`config.mk`:
```
export PLATFORM = ihp-sg13g2
export DESIGN_NAME = hazard_unit_mc
export DESIGN_NICKNAME = d
export VERILOG_FILES = /design/src/rtl/hazard_unit_mc_pkg.sv /design/src/rtl/hazard_scoreboard.sv /design/src/rtl/hazard_unit_mc.sv
export SDC_FILE = /design/constraint.sdc
export NUM_CORES = 1
export LEC_CHECK = 0
export ABC_AREA = 1
export BUFFER_PORTS_ARGS = -buffer_cell sg13g2_buf_2
export CAP_MARGIN = 5
export CORE_UTILIZATION = 60
export CTS_BUF_LIST = sg13g2_buf_8 sg13g2_buf_16
export CTS_CLUSTER_SIZE = 8
export DETAILED_ROUTE_END_ITERATION = 10
export HOLD_SLACK_MARGIN = 0.12
export PLACE_DENSITY_LB_ADDON = 0.05
export SYNTH_ARGS = -nofsm -noshare
export SYNTH_HDL_FRONTEND = slang
export SYNTH_SLANG_ARGS = --single-unit
```
`constraint.sdc`:
```
create_clock -name clk -period 2.03 [get_ports clk]
set_clock_uncertainty 0.05 [all_clocks]
set_input_delay 0.203 -clock clk [delete_from_list [all_inputs] [get_ports clk]]
set_output_delay 0.203 -clock clk [all_outputs]
set_load 0.02 [all_outputs]
```
`src/rtl/hazard_unit_mc_pkg.sv`:
```
// ============================================================================
// Module : hazard_unit_mc_pkg
// Brief  : Shared PC-select codes, RV32I opcodes and operand-use decode.
// Rev    : 1.0
// ============================================================================
`default_nettype none

package hazard_unit_mc_pkg;

    localparam logic [2:0] PC_HOLD  = 3'b000;
    localparam logic [2:0] PC_PLUS4 = 3'b001;

    localparam logic [6:0] OPCODE_LOAD   = 7'b0000011;
    localparam logic [6:0] OPCODE_OP_IMM = 7'b0010011;
    localparam logic [6:0] OPCODE_AUIPC  = 7'b0010111;
    localparam logic [6:0] OPCODE_STORE  = 7'b0100011;
    localparam logic [6:0] OPCODE_OP     = 7'b0110011;
    localparam logic [6:0] OPCODE_LUI    = 7'b0110111;
    localparam logic [6:0] OPCODE_BRANCH = 7'b1100011;
    localparam logic [6:0] OPCODE_JALR   = 7'b1100111;
    localparam logic [6:0] OPCODE_JAL    = 7'b1101111;

    typedef enum logic [0:0] {
        ST_IDLE  = 1'b0,
        ST_FLUSH = 1'b1
    } flush_state_t;

    typedef struct packed {
        logic rs1;
        logic rs2;
        logic rd;
    } operand_use_t;

    function automatic operand_use_t decode_use(input logic [6:0] opcode);
        operand_use_t u;
        u = '0;
        case (opcode)
            OPCODE_OP:                              u = '{rs1: 1'b1, rs2: 1'b1, rd: 1'b1};
            OPCODE_OP_IMM, OPCODE_LOAD, OPCODE_JALR: u = '{rs1: 1'b1, rs2: 1'b0, rd: 1'b1};
            OPCODE_STORE, OPCODE_BRANCH:            u = '{rs1: 1'b1, rs2: 1'b1, rd: 1'b0};
            OPCODE_JAL, OPCODE_LUI, OPCODE_AUIPC:   u = '{rs1: 1'b0, rs2: 1'b0, rd: 1'b1};
            default:                                u = '0;
        endcase
        return u;
    endfunction

endpackage

`default_nettype wire

```
`src/rtl/hazard_scoreboard.sv`:
```
// ============================================================================
// Module : hazard_scoreboard
// Brief  : Per-register pending-load bits with same-cycle writeback bypass.
// Rev    : 1.0
// ============================================================================
`default_nettype none

module hazard_scoreboard #(
    parameter int NREG = 32
) (
    input  logic            clk,
    input  logic            rst,
    input  logic            set_en,
    input  logic [4:0]      set_rd,
    input  logic            clr_en,
    input  logic [4:0]      clr_rd,
    output logic [NREG-1:0] pending
);

    generate
        for (genvar g = 0; g < NREG; g++) begin : g_reg
            if (g == 0) begin : g_zero
                assign pending[g] = 1'b0;
            end else begin : g_live
                logic r_bit;
                logic w_set;
                logic w_clr;

                assign w_set = set_en && (set_rd == 5'(g));
                assign w_clr = clr_en && (clr_rd == 5'(g));

                // Set wins over a coincident clear: a new load is in flight.
                always_ff @(posedge clk) begin
                    if (rst)        r_bit <= 1'b0;
                    else if (w_set) r_bit <= 1'b1;
                    else if (w_clr) r_bit <= 1'b0;
                end

                assign pending[g] = r_bit & ~w_clr;
            end
        end
    endgenerate

endmodule

`default_nettype wire

```
`src/rtl/hazard_unit_mc.sv`:
```
// ============================================================================
// Module : hazard_unit_mc
// Brief  : Scoreboarded RAW/WAW stall, redirect flush FSM and stall watchdog.
// Rev    : 1.0
// ============================================================================
`default_nettype none

module hazard_unit_mc
    import hazard_unit_mc_pkg::*;
#(
    parameter int NREG         = 32,
    parameter int FLUSH_CYCLES = 2,
    parameter int TIMEOUT      = 64
) (
    input  logic       clk,
    input  logic       rst,
    input  logic [6:0] opcode,
    input  logic [4:0] id_rs1,
    input  logic [4:0] id_rs2,
    input  logic [4:0] id_rd,
    input  logic [4:0] ex_rd,
    input  logic       ex_mem_read,
    input  logic       wb_valid,
    input  logic [4:0] wb_rd,
    input  logic       redirect,
    input  logic [2:0] redirect_pc_sel,
    output logic [2:0] pc_sel,
    output logic       IFID_write,
    output logic       mux_select,
    output logic       kill_IF,
    output logic       kill_DEC,
    output logic       hazard_timeout
);

    localparam int             SCW          = $clog2(TIMEOUT + 1);
    localparam logic [SCW-1:0] C_TIMEOUT    = SCW'(TIMEOUT);
    localparam logic [1:0]     C_FLUSH_LAST = 2'(FLUSH_CYCLES - 1);

    logic [NREG-1:0] w_pending;
    operand_use_t    w_use;
    logic            w_ex_load;
    logic            w_rs1_haz;
    logic            w_rs2_haz;
    logic            w_rd_haz;
    logic            w_hazard;
    logic            w_stall;

    flush_state_t    r_state, w_state_next;
    logic [1:0]      r_fcnt, w_fcnt_next;
    logic [SCW-1:0]  r_stall_cnt, w_stall_cnt_next;
    logic            r_timeout;

    hazard_scoreboard #(
        .NREG (NREG)
    ) u_scoreboard (
        .clk     (clk),
        .rst     (rst),
        .set_en  (ex_mem_read),
        .set_rd  (ex_rd),
        .clr_en  (wb_valid),
        .clr_rd  (wb_rd),
        .pending (w_pending)
    );

    assign w_use     = decode_use(opcode);
    assign w_ex_load = ex_mem_read && (ex_rd != 5'd0);

    // The load still in EX has not reached the scoreboard yet, so match it directly.
    assign w_rs1_haz = w_use.rs1 && (id_rs1 != 5'd0) &&
                       ((w_ex_load && (ex_rd == id_rs1)) || w_pending[id_rs1]);
    assign w_rs2_haz = w_use.rs2 && (id_rs2 != 5'd0) &&
                       ((w_ex_load && (ex_rd == id_rs2)) || w_pending[id_rs2]);
    assign w_rd_haz  = w_use.rd && w_pending[id_rd];
    assign w_hazard  = w_rs1_haz || w_rs2_haz || w_rd_haz;

    always_ff @(posedge clk) begin
        if (rst) begin
            r_state     <= ST_IDLE;
            r_fcnt      <= 2'd0;
            r_stall_cnt <= '0;
            r_timeout   <= 1'b0;
        end else begin
            r_state     <= w_state_next;
            r_fcnt      <= w_fcnt_next;
            r_stall_cnt <= w_stall_cnt_next;
            if (w_stall && (w_stall_cnt_next == C_TIMEOUT)) r_timeout <= 1'b1;
        end
    end

    always_comb begin
        w_state_next = r_state;
        w_fcnt_next  = r_fcnt;
        pc_sel       = PC_PLUS4;
        IFID_write   = 1'b1;
        mux_select   = 1'b0;
        kill_IF      = 1'b0;
        kill_DEC     = 1'b0;
        w_stall      = 1'b0;

        if (redirect) begin
            w_state_next = ST_FLUSH;
            w_fcnt_next  = C_FLUSH_LAST;
        end else if (r_state == ST_FLUSH) begin
            if (r_fcnt == 2'd0) w_state_next = ST_IDLE;
            else                w_fcnt_next  = r_fcnt - 2'd1;
        end

        if (rst) begin
            pc_sel     = PC_HOLD;
            IFID_write = 1'b0;
            mux_select = 1'b1;
            kill_IF    = 1'b1;
            kill_DEC   = 1'b1;
        end else if (redirect) begin
            pc_sel     = redirect_pc_sel;
            mux_select = 1'b1;
            kill_IF    = 1'b1;
            kill_DEC   = 1'b1;
        end else if (r_state == ST_FLUSH) begin
            mux_select = 1'b1;
            kill_IF    = 1'b1;
            kill_DEC   = 1'b1;
        end else if (w_hazard) begin
            w_stall    = 1'b1;
            pc_sel     = PC_HOLD;
            IFID_write = 1'b0;
            mux_select = 1'b1;
        end
    end

    assign w_stall_cnt_next = !w_stall                   ? '0 :
                              (r_stall_cnt == C_TIMEOUT) ? r_stall_cnt :
                                                           r_stall_cnt + SCW'(1);

    assign hazard_timeout = r_timeout;

endmodule

`default_nettype wire

```
==> summary.md <==
| Metric | Value |
|---|---|
| Hold crit path type | in2reg |
| Crit-path most repeated cell | nand2_2 |
| WHS Path Cells | 2 |
| Mapped Avg Cell Area | 11.7 um2 |
| Gr usage total | 0.110 |
| Lkg Pwr | 194 nW |
| WP data required | 1.78 ns |
| Multi-input gate area | 3750 um2 |
| Initial DRC count | 366 |
| Initial Utilization | 0.626 |
| CTS Buf Count | 9 |
| Area after DPL | 6980 um2 |
| Vias | 4,013 |
| Storage cell area | 2060 um2 |
| Delay-heaviest family, CP | simple AND/OR/NAND/NOR gates |
| Area growth from synthesis to layout | 19.7% |
| Syn Inst Count | 535 |
| Fin area | 7490 um2 |
| Tmin final | 1.97 ns |
| Maximum VDD drop | 4930 uV |
| Path depth of the worst reg2reg path | 16 |
| Crit path from | wb_rd[2] |
| GP Congestion | 0.540 |
| Status | finished, final reports clean |
| Avg Vias per Cell | 6.16 |
| Fill cells | 478 |
| Post-synthesis sequential element count | 42 |
| Most common cell after layout, fill and taps aside | nand3_1 |
| Slowest CP cell | nand3_1 |
| Clock latency on the worst-skew pair | 0.17 ns |
| Setup ws final | 0.0601 ns |
| I/O pin total | 48 |
| Final worst path period share | 0.970 |
| DRC viols | 0 |
| First-pass GRT wire length | 23,700 um |
| N_taps | 0 |
| Die height | 137 um |
| WL Metal4 | 1440 um |
| Hold path startpoint | redirect |
| Cells along the critical path | buf_4 -> inv_2 -> nor2_2 -> buf_2 -> nand3_1 -> nand2_2 -> nor2_2 -> nor3_2 -> nand2_1 -> nand3_1 -> nand3b_1 -> nand2_1 -> nand2_2 -> nand2_2 -> nand3_1 -> inv_1 -> nand2_2 -> a22oi_1 -> buf_2 |
| Hold Path Sink | r_fcnt[1]$_SDFFE_PP0P_ |
| Initial DRT Pass Iterations | 5 |
| HPWL Detailed | 12,200 um |
| # diodes | 0 |
| Die Width | 137 um |
| Yosys cell types | 31 |
| Crit path DAT | 1.72 ns |
| Max-slew violations | 0 |
| Placement Setup Slack | 0.0302 ns |
| RSZ-0062 raised after global routing | yes |
| Seq/Total Area, Yosys | 0.329 |
| Routed wl Metal3 | 6790 um |
| Tightest Pin Transition | 0.416 ns |
| Crit Path Max Fanout | 5 |
| Hold slack final | 0.163 ns |
| Reg2Reg Setup Slack | 0.42 ns |
| Rel. slew slack | 0.834 |
| CP bufs+invs | 5 |
| Die area | 18,800 um2 |
| Number of synthesis warnings | 1 |
| Per-cell routed wire length | 23.7 um |
| Number of hold violations in the final report | 0 |
| Fraction of layout cells with a size suffix above 1 | 0.180 |
| Worst setup SP type | input port |
| Vias in the first global route | 3,796 |
| Clk buf depth | 2 |
| TritonCTS clock tree | built |
| Initial antenna violation count | 0 |
| DRT Wirelength | 15,500 um |
| Root Driver | buf_8 |
| Core Region | 10,000 um2 |
| Nets | 687 |
| Fmax | 0.508 GHz |
| CP max stage delay | 0.15 ns |
| Clock transition at path regs | 0.03 ns |
| Launching point of the worst reg2reg path | u_scoreboard.g_reg[27].g_live.r_bit$_SDFFE_PP0P_ |
| RR Endpoint | hazard_timeout$_SDFFE_PP0P_ |
| # rows | 26 |
| Clk sinks | 42 |
| Top sig layer | Metal5 |
| Largest net degree at the start of global routing | 9 |
| Critical path depth in cells | 19 |
| Detail Route Antenna Nets | 0 |
| Element type at the critical path end | output pin |
| Max-fanout violation count | 0 |
| Port bufs | 47 |
| Utilization after layout | 0.749 |
| Most frequent cells in the layout | 105 x nand3_1, 98 x nand2_1, 49 x nor2_1 |
| Wl on Metal2 | 7200 um |
| CTS H-tree lvls | 3 |
| WS Path Type | in2out |
| Post-synthesis cell area | 6260 um2 |
| Final setup viols | 0 |
| Max cap viols | 0 |
| Hold-fix buffers, CTS | 0 |
| Power Density | 262 nW/um2 |
| GRT overflow | 0 |
-- layer usage --
metal	global-route usage	vias to the layer above
Metal5	0	-
Metal4	0.00220	4
Metal3	0.170	214
Metal2	0.280	1819
Metal1	-	1976
-- logic make-up after synthesis --
family | share of synthesized area
AO/OA/AOI/OAI | 0.0951
XOR/XNOR | 0.0348
buffers and inverters | 0.0823
flip-flops | 0.329
multiplexers | 0.00290
other | 0.00116
AND/OR/NAND/NOR | 0.455
-- final cells by class --
type	instances	share of cell area
flip-flops and latches	42	0.275
multi-input cells	417	0.500
inverters	48	0.0380
repair buffers	87	0.114
clock inverters	6	0.00436
tie cells	42	0.0407
clock buffers	9	0.0283
-- where the power goes --
part,switching [mW],internal (mW)
registers,0.00378,1.13
clock network,0.224,0.335
logic,0.169,0.0990
total,0.397,1.57
-- through the flow --
stage | setup TNS [ns] | power (mW) | std cells
finish | 0 | 1.96 | 651
global route | -0.0785 | 2.03 | 651
CTS | 0 | 1.95 | 640
detailed placement | 0 | 1.39 | 625
global placement | 0 | 1.38 | 625
floorplan | 0 | 1.31 | 576
-- how the worst max path moves through the flow --
stage / to / slack [ns]
after floorplan: pc_sel[0] / 0.35
after global placement: pc_sel[0] / 0.03
after detailed placement: hazard_timeout$_SDFFE_PP0P_ / 0.03
after CTS: pc_sel[0] / 0.02
after global routing: pc_sel[0] / -0.07
final: pc_sel[0] / 0.06
-- synthesized netlist by cell type (all sizes together) --
| cell | instances | share of area |
|---|---|---|
| nand3b | 2 | 0.0041 |
| inv | 48 | 0.045 |
| a22oi | 2 | 0.0035 |
| nand3 | 105 | 0.15 |
| and2 | 1 | 0.0014 |
| nor2b | 11 | 0.016 |
| buf | 27 | 0.038 |
| a221oi | 1 | 0.0023 |
| nand2b | 2 | 0.0029 |
| mux2 | 1 | 0.0029 |
| dfrbpq | 42 | 0.33 |
| nor3 | 16 | 0.026 |
| nand4 | 6 | 0.010 |
| xnor2 | 8 | 0.019 |
| or2 | 1 | 0.0014 |
| nor4 | 1 | 0.0017 |
| a21oi | 48 | 0.070 |
| nor2 | 65 | 0.082 |
| xor2 | 7 | 0.016 |
| o21ai | 13 | 0.019 |
| tiehi | 1 | 0.0012 |
| and3 | 3 | 0.0061 |
| nand2 | 124 | 0.15 |
-- state kept, by name (all words and copies together), names as in the netlist --
signal                       count
r_stall_cnt                      7
u_scoreboard.g.g_live.r_bit     31
r_state                          1
hazard_timeout                   1
r_fcnt                           2
-- repair_timing --
item | in CTS | in global routing
setup endpoints to repair | 0 | 3
setup buffers | 0 | 11
gates resized for setup | 0 | 30
Note: power is estimated with default switching activity, not from simulation.
